The PDK used here is ASAP7 with modified .lib files: the timing, capacitance and power values were changed, while the .lef, .gds and wire RC files are unchanged. All results below are for the modified .lib, and differ from what the original PDK gives.

--- config.mk ---
export PLATFORM = asap7
export DESIGN_NAME = stb_trace_readout
export DESIGN_NICKNAME = d
export VERILOG_FILES = /design/src/rtl/stb_trace_readout.sv
export SDC_FILE = /design/constraint.sdc
export NUM_CORES = 1
export LEC_CHECK = 0
export BC_NLDM_LIB_FILES = /design/modified/asap7sc7p5t_AO_RVT_FF_nldm_211120.lib /design/modified/asap7sc7p5t_INVBUF_RVT_FF_nldm_220122.lib /design/modified/asap7sc7p5t_OA_RVT_FF_nldm_211120.lib /design/modified/asap7sc7p5t_SIMPLE_RVT_FF_nldm_211120.lib /design/modified/asap7sc7p5t_SEQ_RVT_FF_nldm_220123.lib
export BUFFER_PORTS_ARGS = -buffer_cell BUFx2_ASAP7_75t_R
export CORE_ASPECT_RATIO = 1.4
export CORE_MARGIN = 0.5
export CORE_UTILIZATION = 25
export CORNER = BC
export DETAILED_ROUTE_END_ITERATION = 8
export MAX_ROUTING_LAYER = M5
export PLACE_DENSITY_LB_ADDON = 0.08
export REMOVE_ABC_BUFFERS = 1
export SLEW_MARGIN = 15
export SYNTH_ARGS = -nofsm -noshare
export SYNTH_HDL_FRONTEND = slang
export SYNTH_SLANG_ARGS = --single-unit
--- constraint.sdc ---
# times in ps, capacitances in fF
create_clock -name CLK_I -period 660 [get_ports CLK_I]
set_input_delay 33 -clock CLK_I [delete_from_list [all_inputs] [get_ports CLK_I]]
set_output_delay 33 -clock CLK_I [all_outputs]
set_load 3 [all_outputs]
--- src/rtl/stb_trace_readout.sv ---
// Trace-buffer drain: after a trigger, reads every trace word oldest-first and streams it out LSB byte first.
// Optional 2-byte trigger header (event address, event bit position) enabled by defining STB_READOUT_HEADER_EN.
module stb_trace_readout #(
    parameter int TRB_WIDTH = 32,
    parameter int TRB_DEPTH = 64
) (
    input  logic                         CLK_I,
    input  logic                         RST_I,
    input  logic                         START_I,
    input  logic                         TRG_EVENT_I,
    input  logic [$clog2(TRB_DEPTH)-1:0] LAST_ADDR_I,
    input  logic [$clog2(TRB_DEPTH)-1:0] EVENT_ADDR_I,
    input  logic [$clog2(TRB_WIDTH)-1:0] EVENT_POS_I,
    output logic [$clog2(TRB_DEPTH)-1:0] READ_ADDR_O,
    input  logic [TRB_WIDTH-1:0]         DATA_I,
    output logic [7:0]                   TX_DATA_O,
    output logic                         TX_VALID_O,
    input  logic                         TX_READY_I,
    output logic                         BUSY_O,
    output logic                         DONE_O
);
    localparam int AW  = $clog2(TRB_DEPTH);
    localparam int PW  = $clog2(TRB_WIDTH);
    localparam int NB  = TRB_WIDTH / 8;
    localparam int BCW = (NB > 1) ? $clog2(NB) : 1;

    typedef enum logic [2:0] {S_IDLE, S_HDR, S_FETCH, S_LATCH, S_SEND, S_DONE} state_e;

    state_e               state_q, state_d;
    logic [AW-1:0]        rd_ptr_q, rd_ptr_d;
    logic [AW-1:0]        word_cnt_q, word_cnt_d;
    logic [BCW-1:0]       byte_cnt_q, byte_cnt_d;
    logic [TRB_WIDTH-1:0] shift_q, shift_d;
    logic                 done_q, done_d;

`ifdef STB_READOUT_HEADER_EN
    logic                 hdr_sel_q, hdr_sel_d;
    logic [AW-1:0]        evt_addr_q, evt_addr_d;
    logic [PW-1:0]        evt_pos_q, evt_pos_d;
`else
    logic                 unused_evt;
    assign unused_evt = ^{EVENT_ADDR_I, EVENT_POS_I};
`endif

    always_ff @(posedge CLK_I or posedge RST_I) begin
        if (RST_I) begin
            state_q    <= S_IDLE;
            rd_ptr_q   <= '0;
            word_cnt_q <= '0;
            byte_cnt_q <= '0;
            shift_q    <= '0;
            done_q     <= 1'b0;
`ifdef STB_READOUT_HEADER_EN
            hdr_sel_q  <= 1'b0;
            evt_addr_q <= '0;
            evt_pos_q  <= '0;
`endif
        end else begin
            state_q    <= state_d;
            rd_ptr_q   <= rd_ptr_d;
            word_cnt_q <= word_cnt_d;
            byte_cnt_q <= byte_cnt_d;
            shift_q    <= shift_d;
            done_q     <= done_d;
`ifdef STB_READOUT_HEADER_EN
            hdr_sel_q  <= hdr_sel_d;
            evt_addr_q <= evt_addr_d;
            evt_pos_q  <= evt_pos_d;
`endif
        end
    end

    always_comb begin
        state_d    = state_q;
        rd_ptr_d   = rd_ptr_q;
        word_cnt_d = word_cnt_q;
        byte_cnt_d = byte_cnt_q;
        shift_d    = shift_q;
        done_d     = done_q;
`ifdef STB_READOUT_HEADER_EN
        hdr_sel_d  = hdr_sel_q;
        evt_addr_d = evt_addr_q;
        evt_pos_d  = evt_pos_q;
`endif
        case (state_q)
            S_IDLE: begin
                if (START_I && TRG_EVENT_I) begin
                    // Oldest word sits just after the last one written (circular buffer).
                    rd_ptr_d   = LAST_ADDR_I + 1'b1;
                    word_cnt_d = '0;
                    done_d     = 1'b0;
`ifdef STB_READOUT_HEADER_EN
                    hdr_sel_d  = 1'b0;
                    evt_addr_d = EVENT_ADDR_I;
                    evt_pos_d  = EVENT_POS_I;
                    state_d    = S_HDR;
`else
                    state_d    = S_FETCH;
`endif
                end
            end
`ifdef STB_READOUT_HEADER_EN
            S_HDR: begin
                if (TX_READY_I) begin
                    if (hdr_sel_q) state_d = S_FETCH;
                    else           hdr_sel_d = 1'b1;
                end
            end
`endif
            S_FETCH: state_d = S_LATCH;
            S_LATCH: begin
                shift_d    = DATA_I;
                byte_cnt_d = BCW'(NB - 1);
                state_d    = S_SEND;
            end
            S_SEND: begin
                if (TX_READY_I) begin
                    shift_d = shift_q >> 8;
                    if (byte_cnt_q != '0) begin
                        byte_cnt_d = byte_cnt_q - 1'b1;
                    end else if (word_cnt_q == AW'(TRB_DEPTH - 1)) begin
                        done_d  = 1'b1;
                        state_d = S_DONE;
                    end else begin
                        word_cnt_d = word_cnt_q + 1'b1;
                        rd_ptr_d   = rd_ptr_q + 1'b1;
                        state_d    = S_FETCH;
                    end
                end
            end
            S_DONE:  state_d = S_IDLE;
            default: state_d = S_IDLE;
        endcase
    end

    // Valid depends on state only, so ready never reaches valid combinationally.
    always_comb begin
        TX_DATA_O  = 8'h00;
        TX_VALID_O = 1'b0;
        if (state_q == S_SEND) begin
            TX_DATA_O  = shift_q[7:0];
            TX_VALID_O = 1'b1;
        end
`ifdef STB_READOUT_HEADER_EN
        if (state_q == S_HDR) begin
            TX_DATA_O  = hdr_sel_q ? 8'(evt_pos_q) : 8'(evt_addr_q);
            TX_VALID_O = 1'b1;
        end
`endif
    end

    assign READ_ADDR_O = rd_ptr_q;
    assign BUSY_O      = (state_q != S_IDLE) && (state_q != S_DONE);
    assign DONE_O      = done_q;

endmodule

--- asap7_excerpts/config.mk ---
# Excerpt of asap7/config.mk
# A value set with ?= is a default, which the design's own settings replace.
export DONT_USE_CELLS          = *x1p*_ASAP7* *xp*_ASAP7*
export DONT_USE_CELLS          += SDF* ICG*
export IO_PLACER_H             ?= M4
export IO_PLACER_V             ?= M5
export MIN_ROUTING_LAYER       ?= M2
export MIN_CLK_ROUTING_LAYER   ?= M4
export MAX_ROUTING_LAYER       ?= M7
--- asap7_excerpts/tech.lef ---
# Excerpt of asap7/lef/asap7_tech_1x_201209.lef
LAYER M2
  TYPE ROUTING ;
  DIRECTION HORIZONTAL ;
  WIDTH 0.018 ;
  PITCH 0.045 0.036 ;
END M2
LAYER M3
  TYPE ROUTING ;
  DIRECTION VERTICAL ;
  PITCH 0.036 ;
  WIDTH 0.018 ;
END M3
LAYER M4
  TYPE ROUTING ;
  DIRECTION HORIZONTAL ;
  PITCH 0.048 ;
  WIDTH 0.024 ;
END M4
LAYER M5
  TYPE ROUTING ;
  DIRECTION VERTICAL ;
  PITCH 0.048 ;
  WIDTH 0.024 ;
END M5
LAYER M6
  TYPE ROUTING ;
  DIRECTION HORIZONTAL ;
  PITCH 0.064 ;
  WIDTH 0.032 ;
END M6
LAYER M7
  TYPE ROUTING ;
  DIRECTION VERTICAL ;
  PITCH 0.064 ;
  WIDTH 0.032 ;
  TYPE ROUTING ;
  DIRECTION VERTICAL ;
END M7
# Excerpt of asap7/lef/asap7sc7p5t_28_R_1x_220121a.lef
SITE asap7sc7p5t
  CLASS CORE ;
  SIZE 0.054 BY 0.270 ;
END asap7sc7p5t
--- asap7_excerpts/setRC.tcl ---
# Excerpt of asap7/setRC.tcl
# Resistance in kohm and capacitance in fF, per um of wire. Final timing uses extracted values instead.
set_layer_rc -layer M2 -resistance 4.62311E-02 -capacitance 1.84542E-01
set_layer_rc -layer M3 -resistance 3.63251E-02 -capacitance 1.53955E-01
set_layer_rc -layer M4 -resistance 2.03083E-02 -capacitance 1.89434E-01
set_layer_rc -layer M5 -resistance 1.93005E-02 -capacitance 1.71593E-01
set_layer_rc -layer M6 -resistance 1.18619E-02 -capacitance 1.76146E-01
set_layer_rc -layer M7 -resistance 1.25311E-02 -capacitance 1.47030E-01
set_wire_rc -signal -resistance 3.23151E-02 -capacitance 1.73323E-01
set_wire_rc -clock -resistance 5.13971E-02 -capacitance 1.44549E-01
--- asap7_excerpts/modified/cells.lib ---
/* Modified .lib (not the original ASAP7 values) */
/* An excerpt, not the whole library; the values are the modified ones that the flow read. It holds,
   for a selection of cell families, the type with the most instances after synthesis of the first
   run. It also covers part of the worst setup path after layout of the first run. Delay tables are
   given for some arcs of that path, cut to the rows and columns near its slews and loads. Further
   tables are examples, with their first few index points only. Units and nominal conditions, the
   same in each file, are given once. Everything else is left out. */
/* /design/modified/asap7sc7p5t_AO_RVT_FF_nldm_211120.lib (modified) */
library (asap7sc7p5t_AO_RVT_FF_nldm_211120) {
  delay_model : table_lookup;
  capacitive_load_unit (1,ff);
  leakage_power_unit : "1pW";
  time_unit : "1ps";
  voltage_unit : "1V";
  nom_voltage : 0.77;
  lu_table_template (delay_template_7x7_x1) {
    variable_1 : input_net_transition;
    variable_2 : total_output_net_capacitance;
  }
  power_lut_template (power_template_7x7_x1) {
    variable_1 : input_transition_time;
    variable_2 : total_output_net_capacitance;
  }
  cell (AOI21x1_ASAP7_75t_R) {
    area : 0.11664;
    leakage_power () {
      value : 115.533;
    }
    pin (Y) {
      direction : output;
      function : "(!A1 * !B) + (!A2 * !B)";
      max_capacitance : 23.04;
      timing () {
        related_pin : "A1";
        timing_sense : negative_unate;
        timing_type : combinational;
        cell_rise (delay_template_7x7_x1) {
          index_1 ("5, 10, 20");
          index_2 ("0.36, 0.72, 1.44");
          values ( \
            "6.56495, 7.70481, 9.87663", \
            "7.59919, 8.86635, 11.0758", \
            "9.01418, 10.4733, 13.0782" \
          );
        }
      }
      internal_power () {
        related_pin : "B";
        when : "(!A1 * !A2)";
        rise_power (power_template_7x7_x1) {
          index_1 ("5, 10, 20");
          index_2 ("0.36, 0.72");
          values ( \
            "0.19488, 0.197749", \
            "0.1916, 0.193192", \
            "0.194147, 0.194717" \
          );
        }
      }
    }
    pin (A1) {
      direction : input;
      capacitance : 1.1654;
    }
    pin (A2) {
      direction : input;
      capacitance : 1.02438;
    }
    pin (B) {
      direction : input;
      capacitance : 1.16712;
    }
  }
}
/* /design/modified/asap7sc7p5t_INVBUF_RVT_FF_nldm_220122.lib (modified) */
library (asap7sc7p5t_INVBUF_RVT_FF_nldm_211120) {
  lu_table_template (delay_template_7x7_x1) {
    variable_1 : input_net_transition;
    variable_2 : total_output_net_capacitance;
  }
  cell (BUFx2_ASAP7_75t_R) {
    area : 0.0729;
    leakage_power () {
      value : 122.64;
    }
    pin (Y) {
      direction : output;
      function : "A";
      max_capacitance : 92.16;
    }
    pin (A) {
      direction : input;
      capacitance : 0.600124;
    }
  }
  cell (BUFx3_ASAP7_75t_R) {
    area : 0.08748;
    pin (Y) {
      direction : output;
      function : "A";
      max_capacitance : 92.16;
      timing () {
        related_pin : "A";
        timing_sense : positive_unate;
        timing_type : combinational;
        cell_rise (delay_template_7x7_x1) {
          index_1 ("80, 160");
          index_2 ("23.04, 46.08");
          values ( \
            "73.9513, 107.85", \
            "84.0863, 118.128" \
          );
        }
      }
    }
    pin (A) {
      direction : input;
      capacitance : 0.721254;
    }
  }
  cell (INVx1_ASAP7_75t_R) {
    area : 0.04374;
    leakage_power () {
      value : 44.6842;
    }
    pin (Y) {
      direction : output;
      function : "!A";
      max_capacitance : 46.08;
    }
    pin (A) {
      direction : input;
      capacitance : 0.69739;
    }
  }
  cell (INVx3_ASAP7_75t_R) {
    area : 0.0729;
    pin (Y) {
      direction : output;
      function : "!A";
      max_capacitance : 92.16;
      timing () {
        related_pin : "A";
        timing_sense : negative_unate;
        timing_type : combinational;
        cell_fall (delay_template_7x7_x1) {
          index_1 ("80, 160, 320");
          index_2 ("2.88, 5.76");
          values ( \
            "14.7928, 21.6408", \
            "18.0522, 27.1092", \
            "20.9417, 33.0972" \
          );
        }
      }
    }
    pin (A) {
      direction : input;
      capacitance : 1.99864;
    }
  }
}
/* /design/modified/asap7sc7p5t_OA_RVT_FF_nldm_211120.lib (modified) */
library (asap7sc7p5t_OA_RVT_FF_nldm_211120) {
  lu_table_template (delay_template_7x7_x1) {
    variable_1 : input_net_transition;
    variable_2 : total_output_net_capacitance;
  }
  power_lut_template (power_template_7x7_x1) {
    variable_1 : input_transition_time;
    variable_2 : total_output_net_capacitance;
  }
  cell (OA211x2_ASAP7_75t_R) {
    area : 0.11664;
    leakage_power () {
      value : 160.41;
    }
    pin (Y) {
      direction : output;
      function : "(A1 * B * C) + (A2 * B * C)";
      max_capacitance : 92.16;
      timing () {
        related_pin : "A1";
        timing_sense : positive_unate;
        timing_type : combinational;
        cell_rise (delay_template_7x7_x1) {
          index_1 ("5, 10, 20");
          index_2 ("1.44, 2.88, 5.76");
          values ( \
            "20.5205, 23.5781, 28.6281", \
            "22.0254, 24.9815, 30.0558", \
            "24.9228, 27.9507, 33.0059" \
          );
        }
      }
      internal_power () {
        related_pin : "C";
        when : "(!A1 * A2 * B)";
        rise_power (power_template_7x7_x1) {
          index_1 ("5, 10, 20");
          index_2 ("1.44, 2.88");
          values ( \
            "0.166891, 0.171254", \
            "0.165343, 0.169559", \
            "0.163422, 0.166983" \
          );
        }
      }
    }
    pin (A1) {
      direction : input;
      capacitance : 0.438344;
    }
    pin (A2) {
      direction : input;
      capacitance : 0.462039;
    }
    pin (B) {
      direction : input;
      capacitance : 0.353984;
    }
    pin (C) {
      direction : input;
      capacitance : 0.362281;
    }
  }
}
/* /design/modified/asap7sc7p5t_SIMPLE_RVT_FF_nldm_211120.lib (modified) */
library (asap7sc7p5t_SIMPLE_RVT_FF_nldm_250407) {
  lu_table_template (delay_template_7x7) {
    variable_1 : input_net_transition;
    variable_2 : total_output_net_capacitance;
  }
  cell (AND3x1_ASAP7_75t_R) {
    area : 0.08748;
    cell_leakage_power : 52.8755;
    leakage_power () {
      value : 52.8755;
    }
    pin (Y) {
      direction : output;
      function : "(A * B * C)";
      max_capacitance : 46.08;
      timing () {
        related_pin : "A";
        timing_sense : positive_unate;
        timing_type : combinational;
        cell_rise (delay_template_7x7) {
          index_1 ("5, 10");
          index_2 ("0.72, 1.44, 2.88");
          values ( \
            "24.0516, 27.9606, 34.6354", \
            "25.969, 29.8563, 36.5208" \
          );
        }
      }
    }
    pin (A) {
      direction : input;
      capacitance : 0.496525;
    }
    pin (B) {
      direction : input;
      capacitance : 0.46546;
    }
    pin (C) {
      direction : input;
      capacitance : 0.490517;
    }
  }
  cell (NAND2x1_ASAP7_75t_R) {
    area : 0.08748;
    cell_leakage_power : 86.1669;
    leakage_power () {
      value : 86.1669;
    }
    pin (Y) {
      direction : output;
      function : "(!A) + (!B)";
      max_capacitance : 46.08;
    }
    pin (A) {
      direction : input;
      capacitance : 1.04661;
    }
    pin (B) {
      direction : input;
      capacitance : 1.04813;
    }
  }
  cell (NAND2x2_ASAP7_75t_R) {
    area : 0.1458;
    pin (Y) {
      direction : output;
      function : "(!A) + (!B)";
      max_capacitance : 92.16;
      timing () {
        related_pin : "A";
        timing_sense : negative_unate;
        timing_type : combinational;
        cell_rise (delay_template_7x7) {
          index_1 ("10, 20, 40");
          index_2 ("11.52, 23.04");
          values ( \
            "35.4875, 59.0638", \
            "40.8331, 64.455", \
            "51.6162, 75.2752" \
          );
        }
      }
    }
    pin (A) {
      direction : input;
      capacitance : 2.03612;
    }
    pin (B) {
      direction : input;
      capacitance : 2.15511;
    }
  }
  cell (NOR2x1_ASAP7_75t_R) {
    area : 0.08748;
    cell_leakage_power : 62.3871;
    leakage_power () {
      value : 62.3871;
    }
    pin (Y) {
      direction : output;
      function : "(!A * !B)";
      max_capacitance : 46.08;
      timing () {
        related_pin : "B";
        timing_sense : negative_unate;
        timing_type : combinational;
        cell_fall (delay_template_7x7) {
          index_1 ("160, 320");
          index_2 ("0.72, 1.44");
          values ( \
            "25.3679, 33.5671", \
            "32.7189, 43.6614" \
          );
        }
      }
    }
    pin (A) {
      direction : input;
      capacitance : 0.882446;
    }
    pin (B) {
      direction : input;
      capacitance : 0.894394;
    }
  }
  cell (OR3x1_ASAP7_75t_R) {
    area : 0.08748;
    cell_leakage_power : 106.298;
    leakage_power () {
      value : 106.298;
    }
    pin (Y) {
      direction : output;
      function : "(A) + (B) + (C)";
      max_capacitance : 46.08;
      timing () {
        related_pin : "A";
        timing_sense : positive_unate;
        timing_type : combinational;
        cell_rise (delay_template_7x7) {
          index_1 ("5, 10, 20");
          index_2 ("0.72, 1.44, 2.88");
          values ( \
            "9.58611, 11.5835, 15.3272", \
            "10.9365, 12.9364, 16.6873", \
            "12.7811, 14.8097, 18.612" \
          );
        }
      }
    }
    pin (A) {
      direction : input;
      capacitance : 0.68638;
    }
    pin (B) {
      direction : input;
      capacitance : 0.643846;
    }
    pin (C) {
      direction : input;
      capacitance : 0.678581;
    }
  }
  cell (TIEHIx1_ASAP7_75t_R) {
    area : 0.04374;
    cell_leakage_power : 0.847549;
    leakage_power () {
      value : 0.847549;
    }
    pin (H) {
      direction : output;
      function : "1";
    }
  }
  cell (XNOR2x2_ASAP7_75t_R) {
    area : 0.16038;
    cell_leakage_power : 146.647;
    leakage_power () {
      value : 146.647;
    }
    pin (Y) {
      direction : output;
      function : "(A * B) + (!A * !B)";
      max_capacitance : 92.16;
      timing () {
        related_pin : "A";
        timing_sense : non_unate;
        timing_type : combinational;
        cell_rise (delay_template_7x7) {
          index_1 ("5, 10, 20");
          index_2 ("1.44, 2.88");
          values ( \
            "21.5647, 23.9228", \
            "22.7663, 25.13", \
            "24.8694, 27.2301" \
          );
        }
      }
    }
    pin (A) {
      direction : input;
      capacitance : 1.16882;
    }
    pin (B) {
      direction : input;
      capacitance : 1.09549;
    }
  }
}
/* /design/modified/asap7sc7p5t_SEQ_RVT_FF_nldm_220123.lib (modified) */
library (asap7sc7p5t_SEQ_RVT_FF_nldm_220123) {
  lu_table_template (delay_template_7x7) {
    variable_1 : input_net_transition;
    variable_2 : total_output_net_capacitance;
  }
  power_lut_template (passive_power_template_7x1) {
    variable_1 : input_transition_time;
  }
  cell (DFFASRHQNx1_ASAP7_75t_R) {
    area : 0.37908;
    leakage_power () {
      value : 299.353;
    }
    pin (QN) {
      direction : output;
      function : "IQN";
      max_capacitance : 46.08;
      timing () {
        related_pin : "CLK";
        timing_sense : non_unate;
        timing_type : rising_edge;
        cell_rise (delay_template_7x7) {
          index_1 ("10, 20, 40, 80");
          index_2 ("2.88, 5.76, 11.52");
          values ( \
            "66.4884, 79.9381, 102.873", \
            "70.2521, 83.7059, 106.632", \
            "75.7125, 89.1653, 112.082", \
            "82.8661, 96.3107, 119.24" \
          );
        }
      }
    }
    pin (CLK) {
      direction : input;
      capacitance : 0.543404;
      internal_power () {
        when : "(!D * !RESETN * !SETN * !QN)";
        rise_power (passive_power_template_7x1) {
          index_1 ("5, 10");
          values ( \
            "0.257565, 0.253838" \
          );
        }
      }
    }
    pin (D) {
      direction : input;
      capacitance : 0.673303;
    }
    pin (RESETN) {
      direction : input;
      capacitance : 0.867142;
    }
    pin (SETN) {
      direction : input;
      capacitance : 1.25762;
    }
    ff (IQN,IQNN) {
      clear : "!SETN";
      clocked_on : "CLK";
      next_state : "!D";
      preset : "!RESETN";
    }
  }
}
(results with the modified .lib)
# Use of the excerpt's cells after synthesis of the first run
# synth_cell_usage
cell_type	count	total_area_um2
DFFASRHQNx1	50	18.954
AOI21x1	30	3.499
OA211x2	29	3.383
NAND2x1	28	2.449
INVx1	24	1.050
AND3x1	10	0.875
NOR2x1	9	0.787
BUFx2	7	0.510
BUFx3	6	0.525
OR3x1	6	0.525
NAND2x2	3	0.437
XNOR2x2	2	0.321
INVx3	2	0.146
TIEHIx1	1	0.044
types not in the excerpt (21)	68	7.654
all cells	275	41.159

# Slew, load and delay along the final worst setup path of the first run
# Extracted parasitics: loads include the wires, and delays are computed at the effective capacitance, not at the whole load.
# layout_path_start
path_type	reg2out
launch_clock_arrival_ps	76.1
# layout_arcs
cell_type	pins	edge_in_out	input_wire_delay_ps	in_slew_ps	load_fF	cell_delay_ps
DFFASRHQNx1	CLK to QN	rise to rise	0.0	35.2	9.66	101.9
INVx3	A to Y	rise to fall	3.0	97.1	4.35	19.1
NAND2x2	A to Y	fall to rise	0.3	28.3	21.39	63.4
BUFx3	A to Y	rise to rise	2.8	115.1	44.83	103.8
NOR2x1	B to Y	rise to fall	14.3	172.8	0.65	25.1
BUFx2	A to Y	fall to fall	0.0	36.0	3.10	40.7
# layout_capture
t_arrival_ps	450.9
t_required_ps	627.0
setup_slack_ps	176.1

(results with the modified .lib)
==> impl_metrics.toml, run 1 <==
[synthesis]
synth_compound_area_share_pct = 28.3
synth.cell_area_um2 = 41.2
yosysSeqAreaShare_pct = 46.1
synthAdderAreaFrac_pct = 0
avgSynthCellArea_um2 = 0.150
synthFlopType = "DFFASRHQNx1"
synth_comb_area_leader = "compound AO/OA/AOI/OAI gates"
ys_types = 35
ys_ff_latch = 50
yosys.area_share.simple_pct = 17.3
synth_xor_area_share_pct = 1.56
synthArstFlopShare_pct = 100
netlist_instances = 275
yosysWarnings = 1

[clock_network]
cts_resized = 0
htreeDepth = 2
root_buffer = "BUFx4"
clock_latency_ps = 77
cts_buffer_depth = 2
numCtsBuffers = 5
clk_pin_slew_ps = 37
cts_sinks = 50
cts_tree = "done"

[grt]
overflow = 0
grt_pass1_wl_um = 1400
grt_pass1_vias = 2989
grt_max_degree = 51
grt.total_usage_pct = 7.40

[worst_setup_path]
crit_fanout = 49
startpoint = "state_q[2]$_DFFE_PP0P_"
slowest_stage = "BUFx3"
r2r-start = "state_q[2]$_DFFE_PP0P_"
path_delay_family = "buffers and inverters"
critPathBufInv = 3
slowest_delay_ps = 104
endpoint_kind = "output port"
cp-start-kind = "flip-flop"
cp.required_ps = 627
arrival_ps = 451
critical_path_class = "reg2out"
path_cells = "INVx3 > NAND2x2 > BUFx3 > NOR2x1 > BUFx2"
rrSetupSlack_ps = 229

[drt]
totalWireLength_um = 861
first_pass_iters = 3
antenna_left = 0
vias = 3066
drt-m2-wl_um = 364
wl_per_cell_um = 1.60
wl_m4_um = 43
vias_per_cell = 5.70
routed-wl-m3_um = 431
route.detailed.drc = 0
drtIter0Drc = 83

[die]
ioPinCount = 71
die-area_um2 = 192
coreArea_um2 = 163
dieWidth_um = 11.8
dieHeight_um = 16.2
initial_core_util_pct = 25.2
rows = 56

[timing]
setup_viol = 0
report.final.slew_viol_count = 0
final.setup_skew_ps = 4.93
rsz0062_at_grt = "false"
fin_crit_sh_pct = 73.3
fmax_ghz = 2.07
fin_tns_setup_ps = 0
fin_crit_ps = 484
hold_violations = 0
tightest_slew_ps = 203
maxSlewHeadroom_pct = 36.7

[power]
p_per_area_nw_per_um2 = 8510
leakagePower_nw = 36.9
vdd_drop_max_v = 0.00220

[final_layout]
fin_nets = 480
antenna_cells = 0
area_growth_syn_to_layout_pct = 33.0
final_util_pct = 33.5
drive_gt1_share_pct = 41.3

[outcome]
status = "finished, final reports clean"

[flow_run]
max-cap-violations = 0

[hold_path]
min_path_type = "in2reg"
hp-start = "LAST_ADDR_I[0]"

[placement]
dp_hpwl_um = 584
portBuffers = 59
gp_congestion = 0.515
-- sequential cells by signal, indices dropped and copies added (netlist names) --
| signal | count |
|---|---|
| shift_q | 32 |
| READ_ADDR_O | 6 |
| word_cnt_q | 6 |
| state_q | 3 |
| byte_cnt_q | 2 |
| DONE_O | 1 |
-- cell usage after synthesis, drive strengths merged (2+ instances only) --
cell        n  area share (%)
DFFASRHQN  50              46
NAND2      31             7.0
AOI21      30             8.5
OA211      29             8.2
INV        26             2.9
BUF        17             3.8
AO21       16             3.4
AND3       10             2.1
NOR2       10             2.3
AO22        9             2.9
OAI21       8             2.3
AND2        7             1.8
OR3         6             1.3
OA21        5             1.2
OR4         4            0.99
OR2         3            0.64
AND4        2            0.50
OAI22       2            0.71
XNOR2       2            0.78
XOR2        2            0.78
-- area by class of cell --
class | count | area, µm²
Fill cell | 851 | 109
Multi-Input combinational cell | 181 | 19.4
Sequential cell | 50 | 19.0
Timing Repair Buffer | 112 | 8.33
Tap cell | 112 | 3.27
Tie cell | 50 | 2.19
Clock buffer | 7 | 1.39
Inverter | 26 | 1.21
-- final timing paths --
kind	cells after the start	endpoint
min in group asynchronous	3	state_q[1]$_DFFE_PP0P_
min	4	READ_ADDR_O[0]$_DFFE_PP0P_
max in group asynchronous	3	word_cnt_q[4]$_DFFE_PP0P_
min reg2reg	1	byte_cnt_q[1]$_DFFE_PP0P_
max reg2reg	7	READ_ADDR_O[1]$_DFFE_PP0P_
max	5	TX_DATA_O[7]
-- report_power, final --
part	leakage (nW)	internal (W)	switching, W
clock	1.82	0.0000412	0.0000413
combinational	25.9	0.0000809	0.000124
sequential	9.15	0.000138	0.0000404
-- logic make-up after synthesis --
family | count (synthesis)
AO/OA/AOI/OAI | 102
AND/OR/NAND/NOR | 75
flip-flops | 50
buffers and inverters | 43
XOR/XNOR | 4
other | 1
-- worst register-to-register path, stage by stage (launching register included) --
cell         delay [ps]
DFFASRHQNx1         101
INVx3                27
NAND2x2              46
BUFx3               103
OR4x1                52
NAND2x2              43
AO21x1               21
AO32x1               21
-- stage by stage --
step	cells	cell area, µm²	total power, W	setup slack, ps	hold WS (ps)
2_1_floorplan	307	41.7	0.000341	213	34.7
3_3_place_gp	479	49.4	0.000380	229	50.4
3_5_place_dp	481	49.7	0.000383	231	50.9
4_1_cts	537	54.7	0.000471	173	0.0696
5_1_grt	538	54.7	0.000489	149	3.42
6_report	538	54.7	0.000466	176	5.68
-- per-layer routing --
metal | up-vias | global-route usage [%] | share of wire [%]
M3 | 103 | 11.7 | 50
M2 | 1724 | 13.3 | 42
M7 | - | - | 0
M6 | 0 | - | 0
M5 | 0 | 1.61 | 2.6
M1 | 1209 | - | -
M4 | 30 | 1.09 | 5.0
-- cells in the final DEF (no fill, tap or decap), types with 2 or more instances in the layout --
cell	instances
BUFx2	109
DFFASRHQNx1	50
TIEHIx1	50
AOI21x1	30
OA211x2	29
NAND2x1	28
INVx1	23
AO21x1	15
AND3x1	10
NOR2x1	9
AO22x1	8
OAI21x1	8
OR3x1	6
AND2x2	5
OA21x2	5
BUFx4	5
OR4x1	4
NAND2x2	3
OR2x2	3
INVx3	2
AND2x4	2
AND4x1	2
XOR2x2	2
XNOR2x2	2
OAI22x1	2
BUFx24	2
BUFx6f	2
-- what timing repair did --
item,CTS,global route
setup endpoints to repair,0,0
setup buffers,0,0
hold buffers,49,1
hold endpoints to repair,62,1
Note: power is estimated with default switching activity, not from simulation.
==> run 2: changes to the inputs <==
ABC_AREA = 1   (was not set)
clock period = 450 ps   (was 660 ps; I/O delays follow)
(results with the modified .lib)
==> run 2 against run 1 <==
Effect of this change:
- sequential cell count did not move
- largest power group unchanged
- clock power increased by 26%
- cell area up 6.0%
- non-clock buffer count increased by 37
- critical path depth unchanged
- first-iteration DRC count is 23% lower
- global-route usage increased by 0.084 points
==> impl_metrics.toml, run 2 <==
[outcome]
status = "finished, final reports clean"

[grt]
grt.total_usage_pct = 7.48
overflow = 0
grt_pass1_wl_um = 1490
grt_max_degree = 51
grt_pass1_vias = 3341

[power]
leakagePower_nw = 36.0
p_per_area_nw_per_um2 = 13200
power_w = 0.000766
vdd_drop_max_v = 0.00345

[final_layout]
multiInputGateArea_um2 = 20.1
fillCellCount = 877
largest_reg_flops = 32
layout_common_cells = "BUFx2 (147), NOR2x1 (66), AO21x1 (56)"
seq_area_um2 = 19.0
drive_gt1_share_pct = 36.0
fin_nets = 548
area_growth_syn_to_layout_pct = 37.3
largest-register = "shift_q"
antenna_cells = 0
final_common_cell = "BUFx2"

[placement]
gp_congestion = 0.514
place_ws_ps = 111
portBuffers = 59
dp_hpwl_um = 598

[drt]
vias_per_cell = 5.42
drtIter0Drc = 64
totalWireLength_um = 887
first_pass_iters = 3
route.detailed.drc = 0
wl_per_cell_um = 1.46
vias = 3288
antenna_left = 0

[timing]
fin_tns_setup_ps = 0
rsz0062_at_grt = "false"
fin_crit_ps = 390
hold_violations = 0
maxSlewHeadroom_pct = 36.2
tightest_slew_ps = 204
setup_viol = 0
fin_hold_ws_ps = 3.99
report.final.slew_viol_count = 0
fmax_ghz = 2.56
fin_crit_sh_pct = 86.6
final.setup_skew_ps = 5.01
layout_setup_ws_ps = 60.1

[worst_setup_path]
crit_fanout = 27
arrival_ps = 367
cp-start-kind = "flip-flop"
critical_path_class = "reg2out"
r2r-end = "shift_q[23]$_DFFE_PP0P_"
r2r-start = "state_q[2]$_DFFE_PP0P_"
reg2regPathDepth = 7
endpoint_kind = "output port"
cp.required_ps = 428
rrSetupSlack_ps = 103

[die]
initial_core_util_pct = 25.6
die-area_um2 = 196
dieHeight_um = 16.4
coreArea_um2 = 165
rows = 56
ioPinCount = 71
dieWidth_um = 12.0

[synthesis]
synthFlopType = "DFFASRHQNx1"
avgSynthCellArea_um2 = 0.138
ys_ff_latch = 50
yosysSeqAreaShare_pct = 44.9
netlist_instances = 306
synth_most_common_cell = "NOR2x1"
ys_types = 24
synth_common_cells = "NOR2x1 (66), AO21x1 (56), DFFASRHQNx1 (50)"
yosys.area.top_type = "DFFASRHQNx1"
yosys-top-cells-area = "DFFASRHQNx1 (45%), NOR2x1 (14%), AO21x1 (12%)"
synth.cell_area_um2 = 42.3
synth_top_area_share_pct = 44.9
synthArstFlopShare_pct = 100
yosysWarnings = 1

[clock_network]
cts_setup_buffers = 0
clock_latency_ps = 77
clk_pin_slew_ps = 35
cts_resized = 0
cts_buffer_depth = 2
htreeDepth = 2
numCtsBuffers = 5
cts_sinks = 50
cts_tree = "done"
root_buffer = "BUFx4"

[flow_run]
max-cap-violations = 0

[hold_path]
min_path_type = "in2reg"
hold_end = "byte_cnt_q[0]$_DFFE_PP0P_"
min_path_cells = 4
hp-start = "TX_READY_I"
run 2: worst max-delay path by stage:
stage / slack (ps) / depth (start not counted) / start / to
floorplan: 4 / 6 / state_q[1]$_DFFE_PP0P_ / shift_q[24]$_DFFE_PP0P_
global placement: 112 / 7 / state_q[2]$_DFFE_PP0P_ / shift_q[23]$_DFFE_PP0P_
detailed placement: 111 / 7 / state_q[2]$_DFFE_PP0P_ / shift_q[23]$_DFFE_PP0P_
CTS: 58 / 5 / state_q[1]$_DFFE_PP0P_ / TX_DATA_O[3]
global route: 40 / 5 / state_q[1]$_DFFE_PP0P_ / TX_DATA_O[3]
finish: 60 / 5 / state_q[1]$_DFFE_PP0P_ / TX_DATA_O[3]
run 2: metrics by stage:
stage / std cells / utilization, % / cell area, µm²
floorplan: 338 / - / 42.6
global placement: 512 / 30.7 / 50.6
detailed placement: 512 / 30.7 / 50.6
CTS: 605 / 35.1 / 57.9
global route: 607 / 35.2 / 58.0
finish: 607 / 35.2 / 58.0
run 2: cell families after synthesis:
group | synth area share [%]
compound gates | 26.0
xor+xnor | 1.52
buf+inv | 7.59
flops | 44.9
other cells | 0.104
simple gates | 19.9
run 2: per-layer routing:
layer	routed length, µm	GRT usage [%]	vias up
M1	-	-	1327
M7	0	-	-
M5	24	1.54	0
M3	452	12.5	106
M2	374	12.4	1824
M6	0	-	0
M4	36	1.44	31
run 2: where the power goes:
group / leakage (nW) / internal (W) / total [W] / switching (W)
clock network: 1.31 / 0.0000430 / 0.000104 / 0.0000606
registers: 8.74 / 0.000200 / 0.000256 / 0.0000564
logic: 25.9 / 0.000156 / 0.000406 / 0.000250
total: 36.0 / 0.000399 / 0.000766 / 0.000367
run 2: what timing repair did:
action,4_1_cts,5_1_grt
hold endpoints to repair,93,2
hold buffers,85,2
setup endpoints to repair,0,0
run 2: final cells by class:
| cell class | instances | area share [%] |
|---|---|---|
| Multi-Input combinational cell | 206 | 34.6 |
| Inverter | 32 | 2.54 |
| Clock buffer | 7 | 1.76 |
| Tap cell | 112 | 5.63 |
| Timing Repair Buffer | 149 | 18.9 |
| Tie cell | 50 | 3.77 |
| Clock inverter | 1 | 0.126 |
| Sequential cell | 50 | 32.7 |
run 2: worst max-delay path, stage by stage (launching register included):
cell and delay, ps:
DFFASRHQNx1 79, INVx1 25, OR3x2 47, BUFx3 69, NOR2x1 20, BUFx2 35
==> run 3: changes to the inputs <==
ABC_AREA = not set   (was 1)
(results with the modified .lib)
==> run 3 against run 2 <==
Effect of this change:
- fmax is 2.0% lower
- routed wire length is 1.4% lower
- total power is 12% lower
- combinational power is 23% lower
- hold slack worse by 1.7 ps
- critical path depth stayed put
- clock-buffer cell count stayed put
- critical endpoint is now TX_DATA_O[1]
==> impl_metrics.toml, run 3 (same netlist as run 1, synthesis figures left out) <==
[outcome]
status = "finished, final reports clean"

[timing]
fin_tns_setup_ps = 0
fin_crit_sh_pct = 88.4
tightest_slew_ps = 202
fmax_ghz = 2.51
setup_viol = 0
maxSlewHeadroom_pct = 36.8
hold_violations = 0
final.setup_skew_ps = 4.07
fin_crit_ps = 398
report.final.slew_viol_count = 0
rsz0062_at_grt = "false"

[final_layout]
stdcell_count = 573
area_growth_syn_to_layout_pct = 38.2
largest_reg_flops = 32
drive_gt1_share_pct = 45.8
antenna_cells = 0
final_common_cell = "BUFx2"
layout_common_cells = "BUFx2 (142), DFFASRHQNx1 (50), TIEHIx1 (50)"
fin_nets = 514
largest-register = "shift_q"

[flow_run]
max-cap-violations = 0

[power]
vdd_drop_max_v = 0.00285
p_per_area_nw_per_um2 = 11900
comb_power_share_pct = 46.0
p_sw_w = 0.000305
intPower_w = 0.000372
power_switching_share_pct = 45.0
power_frac_clock_pct = 15.4
power_frac_seq_pct = 38.6
leakagePower_nw = 38.6

[worst_setup_path]
r2r-start = "state_q[2]$_DFFE_PP0P_"
critPathBufInv = 3
crit_cells = 5
path_cells = "INVx3 > NAND2x2 > BUFx3 > NOR2x1 > BUFx2"
startpoint = "state_q[2]$_DFFE_PP0P_"
rrSetupSlack_ps = 68
critical_path_class = "reg2out"
reg2regPathDepth = 8
path_delay_family = "buffers and inverters"
endpoint_kind = "output port"
crit_fanout = 37
slowest_delay_ps = 103
crit_end = "TX_DATA_O[1]"
slowest_stage = "DFFASRHQNx1"
cp-start-kind = "flip-flop"
cp.required_ps = 428
arrival_ps = 375
r2r-end = "READ_ADDR_O[5]$_DFFE_PP0P_"

[grt]
overflow = 0
grt_pass1_wl_um = 1430
grt.total_usage_pct = 7.52
grt_max_degree = 51
grt_pass1_vias = 3089

[drt]
vias_per_cell = 5.52
antenna_left = 0
route.detailed.drc = 0
first_pass_iters = 2
drtIter0Drc = 94
totalWireLength_um = 875
wl_per_cell_um = 1.53
vias = 3164

[clock_network]
root_buffer = "BUFx4"
clock_latency_ps = 76
htreeDepth = 2
cts_buffer_depth = 2
cts_sinks = 50
clk_pin_slew_ps = 37
cts_setup_buffers = 0
cts_resized = 0
holdBufCountCts = 79
numCtsBuffers = 5
cts_tree = "done"

[die]
initial_core_util_pct = 25.2
dieWidth_um = 11.8
rows = 56
ioPinCount = 71
dieHeight_um = 16.2
coreArea_um2 = 163
die-area_um2 = 192

[placement]
placed_cells = 483
dp_hpwl_um = 581
portBuffers = 59
gp_congestion = 0.522

[hold_path]
hp-start = "DATA_I[30]"
min_path_type = "in2reg"
min_path_cells = 4
run 3: cell types whose count changed in the layout (fill, tap and decap cells not counted), moves of 6 or more:
cell / previous run / this run
NAND2x1: 11 / 28
OA211x2: 0 / 29
AO21x1: 56 / 15
AND3x1: 4 / 10
OAI21x1: 35 / 8
NOR2x1: 66 / 9
AOI21x1: 2 / 30
run 3: power groups by stage:
stage	clock network [W]	registers [W]	logic, W
2_1_floorplan	0	0.000259	0.000241
3_3_place_gp	0	0.000266	0.000292
3_5_place_dp	0	0.000266	0.000295
4_1_cts	0.000107	0.000262	0.000315
5_1_grt	0.000111	0.000267	0.000334
6_report	0.000104	0.000261	0.000311
run 3: layer usage:
| metal | track usage [%] | vias to the layer above | wire length [µm] |
|---|---|---|---|
| M1 | - | 1278 | - |
| M2 | 14.0 | 1760 | 374 |
| M3 | 11.7 | 97 | 439 |
| M4 | 0.936 | 29 | 39 |
| M5 | 1.54 | 0 | 22 |
| M6 | - | 0 | 0 |
| M7 | - | - | 0 |
run 3: cell type report:
class,count,area [µm²]
Clock inverter,1,0.0729
Tie cell,50,2.19
Clock buffer,7,1.02
Timing Repair Buffer,146,10.8
Fill cell,831,106
Sequential cell,50,19.0
Tap cell,112,3.27
Inverter,26,1.21
Multi-Input combinational cell,181,19.4
run 3: through the flow:
step           setup WS (ps)  power (W)  util (%)  hold slack, ps  area [µm²]
2_1_floorplan           2.52   0.000499         -            24.2        41.7
3_3_place_gp            93.9   0.000558      30.4            44.6        49.7
3_5_place_dp            96.9   0.000562      30.5            44.6        49.8
4_1_cts                 51.6   0.000684      34.7          0.0141        56.7
5_1_grt                 32.9   0.000712      34.8           0.417        56.9
6_report                52.1   0.000677      34.8            2.32        56.9
run 3: worst min path at each step:
stage	slack, ps	endpoint
after floorplan	24	shift_q[24]$_DFFE_PP0P_
after global placement	45	shift_q[24]$_DFFE_PP0P_
after detailed placement	45	shift_q[31]$_DFFE_PP0P_
after CTS	0.01	shift_q[11]$_DFFE_PP0P_
after global routing	0.4	shift_q[30]$_DFFE_PP0P_
final	2	shift_q[30]$_DFFE_PP0P_
run 3: worst register-to-register path: cells and delay by family (launching register included):
| kind | cells | stage delay [ps] |
|---|---|---|
| DFF | 1 | 102 |
| and+or+nand+nor | 3 | 103 |
| buffers and inverters | 3 | 115 |
| AOI/OAI and AO/OA | 2 | 46 |
